### src/rtl/flag_unit_if.sv
// Bundle of EX-stage flag signals between the pipeline and flag_unit.
// The pipeline drives through master; flag_unit uses slave.
interface flag_unit_if #(
    parameter int FLAG_W = 4,
    parameter int CNT_W  = 16
) ();
    logic [FLAG_W-1:0] banderas;
    logic              flag_we;
    logic [3:0]        cond;
    logic              stall;
    logic              flush;
    logic              exc_enter;
    logic              exc_return;
    logic              cond_ok;
    logic [FLAG_W-1:0] flags_q;
    logic              saved_q;
    logic              seq_err;
    logic [CNT_W-1:0]  wcnt;

    modport master (
        output banderas, flag_we, cond, stall, flush, exc_enter, exc_return,
        input  cond_ok, flags_q, saved_q, seq_err, wcnt
    );

    modport slave (
        input  banderas, flag_we, cond, stall, flush, exc_enter, exc_return,
        output cond_ok, flags_q, saved_q, seq_err, wcnt
    );
endinterface

### src/rtl/flag_unit.sv
// NZCV status register, condition evaluator and one-level exception shadow.
// Optional committed-write counter enabled by defining FLAG_WCNT_EN.
module flag_unit #(
    parameter int FLAG_W = 4,
    parameter int CNT_W  = 16
) (
    input  logic       clk,
    input  logic       rst_n,
    flag_unit_if.slave bus
);

    if (FLAG_W != 4) begin : g_flag_w_check
        $error("flag_unit: FLAG_W must be 4 (NZCV)");
    end

    typedef enum logic {
        NORMAL = 1'b0,
        SAVED  = 1'b1
    } state_t;

    function automatic logic cond_pass(input logic [3:0] c, input logic [FLAG_W-1:0] f);
        logic n, z, cf, v;
        n  = f[3];
        z  = f[2];
        cf = f[1];
        v  = f[0];
        case (c)
            4'h0:    cond_pass = z;
            4'h1:    cond_pass = !z;
            4'h2:    cond_pass = cf;
            4'h3:    cond_pass = !cf;
            4'h4:    cond_pass = n;
            4'h5:    cond_pass = !n;
            4'h6:    cond_pass = v;
            4'h7:    cond_pass = !v;
            4'h8:    cond_pass = cf && !z;
            4'h9:    cond_pass = !cf || z;
            4'hA:    cond_pass = (n == v);
            4'hB:    cond_pass = (n != v);
            4'hC:    cond_pass = !z && (n == v);
            4'hD:    cond_pass = z || (n != v);
            4'hE:    cond_pass = 1'b1;
            default: cond_pass = 1'b0;
        endcase
    endfunction

    state_t            state_q, state_d;
    logic [FLAG_W-1:0] flags_q, flags_d;
    logic [FLAG_W-1:0] shadow_q, shadow_d;
    logic              saved_q, saved_d;
    logic              seq_err_q, seq_err_d;

    logic              cond_ok;
    logic              commit;
    logic [FLAG_W-1:0] next_flags;
    logic              enter_ok, ret_ok, illegal;

    always_comb begin
        cond_ok    = cond_pass(bus.cond, flags_q);
        commit     = bus.flag_we && cond_ok && !bus.stall && !bus.flush;
        next_flags = commit ? bus.banderas : flags_q;

        enter_ok = bus.exc_enter  && (state_q == NORMAL);
        ret_ok   = bus.exc_return && (state_q == SAVED);
        illegal  = (bus.exc_enter && (state_q == SAVED)) ||
                   (bus.exc_return && (state_q == NORMAL));

        state_d  = state_q;
        shadow_d = shadow_q;
        flags_d  = next_flags;
        if (enter_ok) begin
            state_d  = SAVED;
            // Shadow captures what flags_q will hold after this edge.
            shadow_d = next_flags;
        end else if (ret_ok) begin
            state_d = NORMAL;
            flags_d = shadow_q;
        end

        saved_d   = (state_d == SAVED);
        seq_err_d = seq_err_q || illegal;
    end

    always_ff @(posedge clk or negedge rst_n) begin
        if (!rst_n) begin
            state_q   <= NORMAL;
            flags_q   <= '0;
            shadow_q  <= '0;
            saved_q   <= 1'b0;
            seq_err_q <= 1'b0;
        end else begin
            state_q   <= state_d;
            flags_q   <= flags_d;
            shadow_q  <= shadow_d;
            saved_q   <= saved_d;
            seq_err_q <= seq_err_d;
        end
    end

`ifdef FLAG_WCNT_EN
    logic [CNT_W-1:0] wcnt_q, wcnt_d;

    always_comb begin
        wcnt_d = wcnt_q;
        if (commit && (wcnt_q != {CNT_W{1'b1}})) begin
            wcnt_d = wcnt_q + {{(CNT_W-1){1'b0}}, 1'b1};
        end
    end

    always_ff @(posedge clk or negedge rst_n) begin
        if (!rst_n) begin
            wcnt_q <= '0;
        end else begin
            wcnt_q <= wcnt_d;
        end
    end

    assign bus.wcnt = wcnt_q;
`else
    assign bus.wcnt = {CNT_W{1'b0}};
`endif

    assign bus.cond_ok = cond_ok;
    assign bus.flags_q = flags_q;
    assign bus.saved_q = saved_q;
    assign bus.seq_err = seq_err_q;

endmodule
### src/flat_wrapper.sv
// flat-port wrapper written by rule: the top's interface ports become plain ports
module flag_unit_flat 
#(
    parameter int FLAG_W = 4,
    parameter int CNT_W  = 16
)
  (clk, rst_n, bus_banderas, bus_flag_we, bus_cond, bus_stall, bus_flush, bus_exc_enter, bus_exc_return, bus_cond_ok, bus_flags_q, bus_saved_q, bus_seq_err, bus_wcnt);
  flag_unit_if #(.FLAG_W(FLAG_W), .CNT_W(CNT_W)) bus_i ();
  input  logic clk;
  input  logic rst_n;
  input wire logic [$bits(bus_i.banderas)-1:0] bus_banderas;
  input wire logic [$bits(bus_i.flag_we)-1:0] bus_flag_we;
  input wire logic [$bits(bus_i.cond)-1:0] bus_cond;
  input wire logic [$bits(bus_i.stall)-1:0] bus_stall;
  input wire logic [$bits(bus_i.flush)-1:0] bus_flush;
  input wire logic [$bits(bus_i.exc_enter)-1:0] bus_exc_enter;
  input wire logic [$bits(bus_i.exc_return)-1:0] bus_exc_return;
  output wire logic [$bits(bus_i.cond_ok)-1:0] bus_cond_ok;
  output wire logic [$bits(bus_i.flags_q)-1:0] bus_flags_q;
  output wire logic [$bits(bus_i.saved_q)-1:0] bus_saved_q;
  output wire logic [$bits(bus_i.seq_err)-1:0] bus_seq_err;
  output wire logic [$bits(bus_i.wcnt)-1:0] bus_wcnt;
  assign bus_i.banderas = bus_banderas;
  assign bus_i.flag_we = bus_flag_we;
  assign bus_i.cond = bus_cond;
  assign bus_i.stall = bus_stall;
  assign bus_i.flush = bus_flush;
  assign bus_i.exc_enter = bus_exc_enter;
  assign bus_i.exc_return = bus_exc_return;
  assign bus_cond_ok = bus_i.cond_ok;
  assign bus_flags_q = bus_i.flags_q;
  assign bus_saved_q = bus_i.saved_q;
  assign bus_seq_err = bus_i.seq_err;
  assign bus_wcnt = bus_i.wcnt;
  flag_unit #(.FLAG_W(FLAG_W), .CNT_W(CNT_W)) u_core (.clk(clk), .rst_n(rst_n), .bus(bus_i));
endmodule
### config.mk
export PLATFORM = ihp-sg13g2
export DESIGN_NAME = flag_unit_flat
export DESIGN_NICKNAME = d
export VERILOG_FILES = /design/src/rtl/flag_unit_if.sv /design/src/rtl/flag_unit.sv /design/src/flat_wrapper.sv
export SDC_FILE = /design/constraint.sdc
export NUM_CORES = 1
export LEC_CHECK = 0
export ABC_AREA = 1
export BUFFER_PORTS_ARGS = -buffer_cell sg13g2_buf_2
export CAP_MARGIN = 20
export CORE_AREA = 20 20 83 86
export DETAILED_ROUTE_END_ITERATION = 10
export DIE_AREA = 0 0 103 106
export PLACE_DENSITY = 0.63
export SETUP_SLACK_MARGIN = 0.15
export SLEW_MARGIN = 20
export SYNTH_ARGS = -nofsm -noshare
export SYNTH_HDL_FRONTEND = slang
export SYNTH_SLANG_ARGS = --single-unit
### constraint.sdc
create_clock -name clk -period 1.1 [get_ports clk]
set_clock_uncertainty 0.2 [all_clocks]
set_input_delay 0.275 -clock clk [delete_from_list [all_inputs] [get_ports clk]]
set_output_delay 0.275 -clock clk [all_outputs]
set_load 0.02 [all_outputs]
# Word-level counts from Yosys, hierarchy flattened
# Cells that the tools add are included.
# word_totals
in_bits	15
out_inout_bits	23
register_bits	10
# classes
n_eq_ne	16
mux	6
bitwise	1
n_reduce_logical	21
# ops
op	count
$eq A4 B4 Y1 const B	7
$eq A4 B3 Y1 const B	4
$pmux W1 S15	1
$mux W4	3
$logic_and A1 B1 Y1	9
$eq A4 B2 Y1 const B	2
$logic_not A1 Y1	6
$eq A4 B1 Y1 const B	1
$logic_not A4 Y1	1
$logic_or A1 B1 Y1	4
$mux W1	2
$reduce_bool A2 Y1	1
$eq A1 B1 Y1	1
$ne A1 B1 Y1	1
$not A1 Y1	1

# Depth between registers and ports, before layout
# Gate-level depths: netlist of the first run.
# depth
depth_word	9
depth_mapped	13

# Least setup slack after synthesis of the first run
# OpenSTA, ideal clock, no wires.
# synth_path
path_type	register -> register
from	register u_core.flags_q[3], in the netlist u_core.bus.flags_q[3]
to	register u_core.flags_q[0], in the netlist u_core.bus.flags_q[0]
slack_ns	-0.193
period_less_slack_ns	1.293
stages_incl_launch_ff	11
arrival_time_ns	0.973
cell_sequence	dfrbpq_1 -> xor2_1 -> nand2_1 -> nand3_1 -> nand3_1 -> nand2_2 -> nand2_2 -> nand2_2 -> nand2_2 -> nand3_1 -> nand2_1
# synth_via
elab_chain_len	9
# synth_lines
item	line_no	source
start, declared	flag_unit.sv:48	logic [FLAG_W-1:0] flags_q, flags_d;
start signal, assigned	flag_unit.sv:93	flags_q <= flags_d;
$ne A1 B1 Y1 / $eq A1 B1 Y1 (equally long branches)	-	
$logic_or A1 B1 Y1 / $logic_and A1 B1 Y1 (equally long branches)	flag_unit.sv:41, flag_unit.sv:40	
$pmux W1 S15 (*)	flag_unit.sv:27	case (c)
net bus_cond_ok	flat_wrapper.sv:18	output wire logic [$bits(bus_i.cond_ok)-1:0] bus_cond_ok;
$logic_and A1 B1 Y1 (*) (3 in a row)	flag_unit.sv:60	commit = bus.flag_we && cond_ok && !bus.stall && !bus.flush;
$mux W4 (*)	flag_unit.sv:61	next_flags = commit ? bus.banderas : flags_q;
$mux W4	flag_unit.sv:75	end else if (ret_ok) begin
$mux W4 (*)	flag_unit.sv:71	if (enter_ok) begin
net u_core.flags_d[0]	flag_unit.sv:48	
# The timed path passes the listed nets; every way through them passes the cells marked *.
# A chain may end at the register's enable or synchronous reset.

# Worst setup path in the final report of the first run
# layout_path
from	register u_core.flags_q[3], in the netlist u_core.bus.flags_q[3]
to	output port bus_cond_ok
# layout_via
elab_chain_len	3
# layout_lines
item	line_no
$ne A1 B1 Y1 / $eq A1 B1 Y1 (equally long branches)	-
$logic_or A1 B1 Y1 / $logic_and A1 B1 Y1 (equally long branches)	flag_unit.sv:41, flag_unit.sv:40
$pmux W1 S15 (*)	flag_unit.sv:27
end, declared	flat_wrapper.sv:18
# Mark *: on every way between the ends. The rest lies on a longest branch, timed or not.

==> impl_metrics.csv, run 1 <==
group,metric,value,unit
worst_setup_path,worstSetupPathType,"reg -> out",
drt,drt_iter0_markers,64,
timing,fin_ws,-0.296,ns
die,initial_core_util,35.2,%
drt,vias,798,
timing,worst_slew_pin_slew,0.234,ns
drt,routed.top_layer,"Metal4",
cells_and_area,final_cell_mix,"nand2_1 (26), buf_2 (23), nand3_1 (20), buf_1 (20), tielo (16)",
timing,max_freq,716,MHz
outcome,status,"complete, but fails checks",
synth,ys_types,15,
drt,drt-metal2-wl,1600,microns
cells_and_area,final_util,52.4,%
global_routing,grtUsageTotal,4.04,%
global_routing,grt_pass1_vias,802,
synth,synth-compound-area-share,3.68,%
synth,seq_area_frac_synth,36.8,%
drt,drt.antenna.violating_nets,0,
synth,synth-seq-cells,10,
cells_and_area,drive_gt1_share,35.5,%
synth,ys_top_cells_by_area,"dfrbpq_1 (37%), nand2_1 (15%), nand3_1 (14%)",
clocking,clkTransAtPathRegs,0.07,ns
synth,avgSynthCellArea,11.7,sq um
synth,synth_xor_area_share,1.09,%
timing,fin_crit,1.40,ns
synth,ys_warn_count,1,
flow_run,cap_violations,0,
die,row_count,16,
timing,fin_tns_setup,-2.14,ns
synth,netlist_instances,114,
timing,drv_fanout,0,
pwr,powerDensity,950,mW/mm^2
synth,yosys-mux-area-fraction,0,%
synth,synth_comb_area_leader,"simple AND/OR/NAND/NOR gates",
drt,wire_per_inst,18.5,microns
drt,routed-wl-metal4,128,microns
clocking,clock_path_buffers,2,
global_routing,antenna_found_initial,0,
global_routing,grt_max_degree,7,
die,coreArea,0.00377,sq mm
outcome,violations,"setup timing",
clocking,clock_sinks,10,
placement,io_buffers,21,
cells_and_area,syn2layout_area_growth,48.6,%
timing,post-route-period-util,127,%
global_routing,grt_pass1_wl,4840,microns
global_routing,grt-ovfl-total,0,
clocking,cts_buffers,3,
drt,drc,0,
worst_setup_path,cp.required,0.62,ns
die,tap-cell-count,0,
placement,hpwl,2450,microns
cells_and_area,diodes,0,
clocking,cts_tree,"built",
synth,syn_area,0.00133,sq mm
worst_hold_path,hp-class,"in -> reg",
worst_setup_path,crit_path_max_fanout,5,
cells_and_area,final_common_cell,"nand2_1",
cells_and_area,fillers,226,
placement,gp_congestion,0.498,
placement,dp_cells,154,
synth,synth_top_area_share,36.8,%
clocking,cts.htree.levels,1,
die,die_w,103,microns
drt,metal3_length,1350,microns
cells_and_area,stdcell_count,166,
die,boundaryPins,38,
synth,yosysTopAreaCell,"dfrbpq_1",
die,chipHeight,106,microns
drt,drt-pass1-iter-count,4,
drt,drt_wl_total,3080,microns
pwr,cellLeakagePower,127,nW
timing,slew_headroom,90.7,%
die,dieArea,0.0109,sq mm
worst_setup_path,arrival,0.92,ns
pwr,vdd_drop_max,0.0164,V
timing,slew_viol_final,0,
placement,dpl_worst_slack,-0.351,ns
timing,finalHoldViolations,0,
synth,synth-simple-area-share,41.1,%
timing,rsz0062_at_grt,"yes",
clocking,clock-root-buffer,"buf_2",
clocking,worstSkewPairLatency,0.17,ns
timing,finalSetupViolCount,9,
worst_setup_path,critical_path.endpoint_type,"output port",
worst_setup_path,start_kind,"flip-flop",
cells_and_area,nets,182,
drt,viasPerCell,4.81,
## final cells by class
type	instances	area [sq um]	share of cell area [%]
tie	16	116	5.88
inverter	18	116	5.88
sequential	10	501	25.3
multi-input combinational	69	619	31.3
timing repair buffer	49	590	29.8
clock buffer	4	34.5	1.74
## repair_timing
item / 4_1_cts / 5_1_grt
gates resized for setup: 14 / 6
hold buffers: 0 / 0
pin swaps: 4 / 3
endpoints found under the setup margin: 14 / 15
setup buffers: 6 / 2
## flip-flops by register name (all words and copies together) (netlist names)
signal / count
u_core.bus.seq_err: 1
u_core.shadow_q: 4
u_core.bus.flags_q: 4
u_core.state_q: 1
## power by group
part	switching (mW)	internal (mW)
Clock	0.0804	0.0644
Sequential	0.0835	0.707
Combinational	0.405	0.537
## synthesized netlist by cell type, drive strengths merged
cell,number
tielo,1
xor2,1
nor2,1
nand3,20
buf,16
a21oi,3
a21o,1
nand2,41
o21ai,1
inv,18
dfrbpq,10
nor3,1
## metrics by stage
| step | instance area [sq um] | power (mW) | hold WS, ns |
|---|---|---|---|
| 2_1_floorplan | 1460 | 1.16 | 0.0715 |
| 3_3_place_gp | 1690 | 1.37 | 0.0808 |
| 3_5_place_dp | 1690 | 1.39 | 0.0767 |
| 4_1_cts | 1870 | 1.73 | 0.0766 |
| 5_1_grt | 1980 | 2.00 | 0.0568 |
| 6_report | 1980 | 1.88 | 0.0694 |
## critical path, stage by stage, from the launching register on
cell,delay (ns)
dfrbpq_2,0.23
xor2_1,0.12
nand2_2,0.06
nand3_1,0.05
nand3_1,0.09
nand2_2,0.06
nand2_2,0.07
buf_8,0.09
## final timing paths
check | cells after the start | slack (ns) | end | start
max | 7 | -0.30 | bus_cond_ok | u_core.bus.flags_q[3]
min | 3 | 0.07 | u_core.bus.seq_err | bus_exc_return
max reg2reg | 12 | -0.24 | u_core.shadow_q[0] | u_core.bus.flags_q[3]
min reg2reg | 2 | 0.09 | u_core.bus.flags_q[0] | u_core.shadow_q[0]
max in group asynchronous | 2 | 0.42 | u_core.shadow_q[2] | rst_n
min in group asynchronous | 1 | 0.13 | u_core.bus.flags_q[1] | rst_n
## kinds of logic after synthesis
kind of cell	after synthesis
xor+xnor	1
other cells	1
buf+inv	34
compound gates	5
flops	10
simple gates	63
## layer usage
metal / vias up / global-route usage, %
Metal5: - / 0
Metal4: 0 / 0
Metal3: 28 / 6.19
Metal2: 338 / 10.6
Metal1: 432 / -
Power figures use the tool's default switching activity.
==> inputs of run 2 (changes only) <==
--- a/config.mk
+++ b/config.mk
@@ -12,7 +12,7 @@
 export DETAILED_ROUTE_END_ITERATION = 10
 export DIE_AREA = 0 0 103 106
 export PLACE_DENSITY = 0.63
-export SETUP_SLACK_MARGIN = 0.15
+export SETUP_SLACK_MARGIN = 0.05
 export SLEW_MARGIN = 20
 export SYNTH_ARGS = -nofsm -noshare
 export SYNTH_HDL_FRONTEND = slang
==> run 2 against run 1 <==
Largest cell class unchanged. Maximum frequency about the same. Worst setup slack improved by 0.00089 ns. Total power decreased by 12%. First-iteration DRC count decreased by 36%. Core utilization decreased by 4.3 points. Combinational power decreased by 24%. Highest routed layer unchanged. The flow still finishes with violations (setup timing). Worst hold slack improved by 0.0032 ns. Wire length decreased by 3.9%. Sequential share of layout area increased by 2.2 points.
==> impl_metrics.csv, run 2 (same netlist as run 1, synthesis figures left out) <==
group,metric,value,unit
placement,gp_congestion,0.498,
die,tap-cell-count,0,
global_routing,grt_pass1_wl,4770,microns
global_routing,grt-ovfl-total,0,
drt,drc,0,
cells_and_area,fillers,239,
timing,fin_ws,-0.295,ns
drt,drt_wl_total,2960,microns
pwr,powerDensity,912,mW/mm^2
drt,routed-wl-metal4,35,microns
global_routing,grt_pass1_vias,796,
clocking,cts.htree.levels,1,
pwr,cellLeakagePower,131,nW
worst_setup_path,max_stage_delay,0.23,ns
timing,worst_slew_pin_slew,0.232,ns
worst_setup_path,arrival,0.92,ns
die,initial_core_util,35.2,%
worst_setup_path,cp.required,0.62,ns
timing,slew_viol_final,0,
cells_and_area,multiInputGateArea,619,sq um
timing,fin_crit,1.39,ns
die,dieArea,0.0109,sq mm
clocking,clock-root-buffer,"buf_2",
cells_and_area,final_util,48.1,%
cells_and_area,drive_gt1_share,34.0,%
timing,finalHoldViolations,0,
cells_and_area,top_regs,"u_core.bus.flags_q: 4 flops, u_core.shadow_q: 4 flops",
cells_and_area,syn2layout_area_growth,36.4,%
timing,slew_headroom,90.8,%
timing,finalSetupViolCount,9,
outcome,status,"complete, but fails checks",
clocking,clock_sinks,10,
timing,max_freq,717,MHz
global_routing,antenna_found_initial,0,
worst_hold_path,min_from,"bus_exc_return",
worst_setup_path,r2r_end,"u_core.shadow_q[0]",
pwr,vdd_drop_max,0.0110,V
cells_and_area,nets,175,
cells_and_area,diodes,0,
cells_and_area,final_cell_mix,"nand2_1 (26), buf_2 (23), nand3_1 (20)",
drt,wire_per_inst,18.6,microns
drt,drt_iter0_markers,41,
drt,metal3_length,1340,microns
die,row_count,16,
global_routing,grtUsageTotal,3.95,%
drt,drt-metal2-wl,1580,microns
worst_setup_path,reg2reg_slack,-0.26,ns
timing,drv_fanout,0,
worst_setup_path,crit_family,"simple AND/OR/NAND/NOR gates",
pwr,finalPower,1.65,mW
worst_setup_path,start_kind,"flip-flop",
placement,io_buffers,21,
worst_setup_path,path_buf_inv,1,
clocking,worstSkewPairLatency,0.17,ns
die,chipHeight,106,microns
worst_setup_path,crit_path_max_fanout,5,
clocking,cts_buffers,3,
worst_hold_path,holdPathStages,3,
die,boundaryPins,38,
flow_run,cap_violations,0,
drt,drt-pass1-iter-count,4,
clocking,cts_tree,"built",
drt,vias,771,
worst_setup_path,worstSetupPathType,"reg -> out",
clocking,clkTransAtPathRegs,0.06,ns
drt,viasPerCell,4.85,
die,die_w,103,microns
timing,post-route-period-util,127,%
cells_and_area,final_common_cell,"nand2_1",
drt,drt.antenna.violating_nets,0,
placement,hpwl,2450,microns
worst_setup_path,path_cells,"xor2_1, nand2_2, nand3_1, nand3_1, nand2_2, nand2_2, buf_8",
worst_setup_path,reg2reg_depth,13,
global_routing,grt_max_degree,7,
die,coreArea,0.00377,sq mm
worst_setup_path,r2r_start,"u_core.bus.flags_q[0]",
timing,fin_hold_ws,0.0726,ns
outcome,violations,"setup timing",
timing,rsz0062_at_grt,"yes",
worst_setup_path,slowest_stage,"dfrbpq_2",
worst_hold_path,min_to,"u_core.bus.seq_err",
worst_setup_path,path_common_cell,"nand2_2",
clocking,holdBufCountCts,0,
clocking,clock_path_buffers,2,
worst_hold_path,hp-class,"in -> reg",
cells_and_area,seq_area,499,sq um
worst_setup_path,critical_path.endpoint_type,"output port",
## run 2: cell count changes in the layout (fill, tap and decap cells not counted)
cell | previous run | this run
buf_1 | 20 | 17
dfrbpq_2 | 6 | 5
buf_8 | 7 | 5
dfrbpq_1 | 4 | 5
buf_16 | 2 | 0
## run 2: layout make-up
| class | count | share of cell area [%] |
|---|---|---|
| inverters | 18 | 6.40 |
| multi-input cells | 69 | 34.1 |
| clock buffers | 4 | 1.90 |
| repair buffers | 42 | 23.7 |
| flip-flops and latches | 10 | 27.5 |
| tie cells | 16 | 6.40 |
## run 2: through the flow
| step | setup WS (ns) | cells | instance area, sq um | TNS, ns |
|---|---|---|---|---|
| 5_1_grt | -0.366 | 159 | 1810 | -3.12 |
| 6_report | -0.295 | 159 | 1810 | -2.24 |
| 3_3_place_gp | -0.314 | 154 | 1690 | -2.48 |
| 3_5_place_dp | -0.351 | 154 | 1690 | -2.82 |
| 4_1_cts | -0.294 | 160 | 1770 | -2.28 |
| 2_1_floorplan | -0.158 | 129 | 1460 | -1.34 |
## run 2: how the worst max path moves through the flow
stage          cells past startpoint                   from               endpoint  slack, ns
2_1_floorplan                     11            bus_cond[3]  u_core.bus.flags_q[0]      -0.16
3_3_place_gp                       9            bus_cond[2]            bus_cond_ok      -0.31
3_5_place_dp                      11            bus_cond[1]            bus_cond_ok      -0.35
4_1_cts                            8  u_core.bus.flags_q[0]            bus_cond_ok      -0.29
5_1_grt                            9  u_core.bus.flags_q[3]            bus_cond_ok      -0.37
6_report                           7  u_core.bus.flags_q[3]            bus_cond_ok      -0.29
## run 2: layer usage
layer	vias up	part of all wire, %	global-route usage (%)
Metal1	419	-	-
Metal5	-	0	0
Metal3	14	45	6.09
Metal4	0	1.2	0
Metal2	338	53	10.3
## run 2: where the power goes
| part | total, mW | internal, mW | switching, mW |
|---|---|---|---|
| registers | 0.794 | 0.707 | 0.0867 |
| clock network | 0.144 | 0.0644 | 0.0799 |
| logic | 0.717 | 0.358 | 0.359 |
## run 2: worst reg2reg max path, delay by kind of cell, from the launching register on
kind                   cells  stage delay [ns]
AND/OR/NAND/NOR           10             0.58
flip-flops                 1             0.22
AO/OA/AOI/OAI              1             0.09
buffers and inverters      2             0.15
## run 2: timing repair
action,4_1_cts,5_1_grt
setup endpoints to repair,11,14
gates resized for setup,4,6
cloned,0,0
setup buffers,3,0
pin swaps,4,3
==> inputs of run 3 (changes only) <==
--- a/config.mk
+++ b/config.mk
@@ -11,8 +11,9 @@
 export CORE_AREA = 20 20 83 86
 export DETAILED_ROUTE_END_ITERATION = 10
 export DIE_AREA = 0 0 103 106
-export PLACE_DENSITY = 0.63
+export PLACE_DENSITY = 0.61
 export SETUP_SLACK_MARGIN = 0.05
+export SKIP_LAST_GASP = 1
 export SLEW_MARGIN = 20
 export SYNTH_ARGS = -nofsm -noshare
 export SYNTH_HDL_FRONTEND = slang
==> constraint.sdc (replaced) <==
create_clock -name clk -period 1.4 [get_ports clk]
set_clock_uncertainty 0.2 [all_clocks]
set_input_delay 0.35 -clock clk [delete_from_list [all_inputs] [get_ports clk]]
set_output_delay 0.35 -clock clk [all_outputs]
set_load 0.02 [all_outputs]
==> run 3 against run 2 <==
The flow still finishes with violations (setup timing). Sequential share of layout area decreased by 0.090 points. Global-route usage increased by 0.16 points. Wire length increased by 6.8%. Clock-buffer cell count decreased by 1. Register-to-register slack improved by 0.18 ns. First-iteration DRC count increased by 76%. Sequential cell count unchanged. Sequential power decreased by 21%. Clock power decreased by 31%.
==> impl_metrics.csv, run 3 (same netlist as run 1, synthesis figures left out) <==
group,metric,value,unit
outcome,status,"complete, but fails checks",
outcome,violations,"setup timing",
drt,drt-pass1-iter-count,4,
global_routing,antenna_found_initial,0,
cells_and_area,nets,171,
cells_and_area,diodes,0,
die,initial_core_util,35.2,%
worst_setup_path,crit_path_max_fanout,4,
drt,drt_wl_total,3160,microns
drt,drt.antenna.violating_nets,0,
worst_setup_path,path_buf_inv,3,
worst_setup_path,path_common_cell,"nand2_2",
drt,drc,0,
timing,fin_ws,-0.122,ns
drt,drt-metal2-wl,1740,microns
worst_setup_path,reg2reg_slack,-0.08,ns
clocking,cts.htree.levels,1,
global_routing,grtUsageTotal,4.11,%
clocking,holdBufCountCts,0,
global_routing,grt-ovfl-total,0,
clocking,cts_buffers,3,
timing,drv_fanout,0,
timing,slew_viol_final,0,
pwr,internal_power,0.818,mW
placement,dpl_worst_slack,-0.185,ns
cells_and_area,drive_gt1_share,35.1,%
clocking,clock_path_buffers,2,
cells_and_area,syn2layout_area_growth,35.9,%
cells_and_area,top_regs,"u_core.bus.flags_q: 4 flops, u_core.shadow_q: 4 flops",
die,row_count,16,
die,dieArea,0.0109,sq mm
timing,rsz0062_at_grt,"yes",
die,boundaryPins,38,
drt,metal3_length,1290,microns
cells_and_area,final_util,47.9,%
worst_setup_path,critical_path.endpoint_type,"output port",
global_routing,grt_pass1_wl,4940,microns
drt,viasPerCell,4.98,
timing,finalSetupViolCount,9,
die,coreArea,0.00377,sq mm
timing,fin_crit,1.52,ns
pwr,combPwrFrac,40.9,%
die,tap-cell-count,0,
pwr,vdd_drop_max,0.00710,V
drt,wire_per_inst,20.5,microns
timing,slew_headroom,90.5,%
placement,hpwl,2540,microns
drt,drt_iter0_markers,72,
pwr,switching_share,33.4,%
placement,io_buffers,21,
timing,worst_slew_pin_slew,0.237,ns
clocking,clock-root-buffer,"buf_2",
die,die_w,103,microns
pwr,cellLeakagePower,134,nW
worst_setup_path,worstSetupPathType,"in -> out",
clocking,clock_sinks,10,
worst_setup_path,slowest_stage,"nand3_1",
worst_setup_path,cp.required,0.85,ns
clocking,clkTransAtPathRegs,0.06,ns
cells_and_area,final_cell_mix,"nand2_1 (24), buf_2 (22), nand3_1 (20)",
flow_run,cap_violations,0,
drt,vias,767,
global_routing,grt_pass1_vias,723,
pwr,finalPower,1.23,mW
pwr,switching_power,0.411,mW
worst_setup_path,path_cells,"buf_16, inv_8, nand2_2, nand3_1, nand2_1, nand2_2, nand2_2, nand2_2, nand2_2, nand2_2, buf_8",
timing,max_freq,657,MHz
timing,finalHoldViolations,0,
worst_setup_path,crit_family,"simple AND/OR/NAND/NOR gates",
clocking,cts_tree,"built",
pwr,powerDensity,680,mW/mm^2
worst_hold_path,hp-class,"reg -> reg",
clocking,worstSkewPairLatency,0.16,ns
pwr,power_frac_clock,8.1,%
pwr,seqPwrFrac,50.9,%
global_routing,grt_max_degree,7,
worst_setup_path,arrival,0.97,ns
drt,routed-wl-metal4,129,microns
worst_setup_path,max_stage_delay,0.11,ns
timing,post-route-period-util,109,%
cells_and_area,final_common_cell,"nand2_1",
worst_setup_path,start_kind,"primary input",
placement,gp_congestion,0.534,
die,chipHeight,106,microns
## run 3: through the flow
step / std cells / hold slack [ns] / cell area [sq um] / TNS [ns]
6_report: 154 / 0.0997 / 1810 / -0.532
3_5_place_dp: 147 / 0.0854 / 1610 / -1.33
4_1_cts: 151 / 0.0979 / 1730 / -0.209
3_3_place_gp: 147 / 0.0842 / 1610 / -0.807
5_1_grt: 154 / 0.123 / 1810 / -1.27
2_1_floorplan: 129 / 0.0715 / 1440 / 0
## run 3: layout make-up
class,instances,area (sq um)
fillers,231,1970
multi-input cells,69,631
flip-flops and latches,10,495
repair buffers,38,421
inverters,18,116
tie cells,16,116
clock buffers,3,27.2
## run 3: routing by layer
| metal | vias to the layer above | share of wire [%] | track usage [%] |
|---|---|---|---|
| Metal1 | 410 | - | - |
| Metal2 | 330 | 55 | 11.5 |
| Metal3 | 27 | 41 | 5.69 |
| Metal4 | 0 | 4.1 | 0.138 |
| Metal5 | - | 0 | 0 |
## run 3: what timing repair did
action                                  in CTS  in global routing
resized for setup                           10                  8
gates cloned                                 0                  0
endpoints found under the setup margin       9                  9
pin swaps                                   10                 10
hold endpoints to repair                     0                  0
setup buffers                                1                  3
## run 3: worst reg2reg max path: cells and delay by family, from the launching register on
kind	cells	stage delay (ns)
xor+xnor	1	0.14
flops	1	0.23
simple gates	9	0.55
buf+inv	3	0.24
## run 3: power by group through the flow
stage	logic, mW	registers [mW]	clock network (mW)
CTS	0.456	0.623	0.100
global route	0.560	0.635	0.109
finish	0.503	0.626	0.0998
detailed placement	0.424	0.624	0
floorplan	0.261	0.641	0
global placement	0.416	0.621	0
## run 3: path summary, 6_finish.rpt
check / cells after the start / end / start
setup / recovery: 11 / bus_cond_ok / bus_cond[1]
hold / removal: 2 / u_core.bus.flags_q[2] / u_core.shadow_q[2]
setup reg to reg: 13 / u_core.shadow_q[0] / u_core.bus.flags_q[3]
hold reg to reg: 2 / u_core.bus.flags_q[2] / u_core.shadow_q[2]
max in group asynchronous: 2 / u_core.shadow_q[1] / rst_n
min in group asynchronous: 1 / u_core.bus.flags_q[3] / rst_n
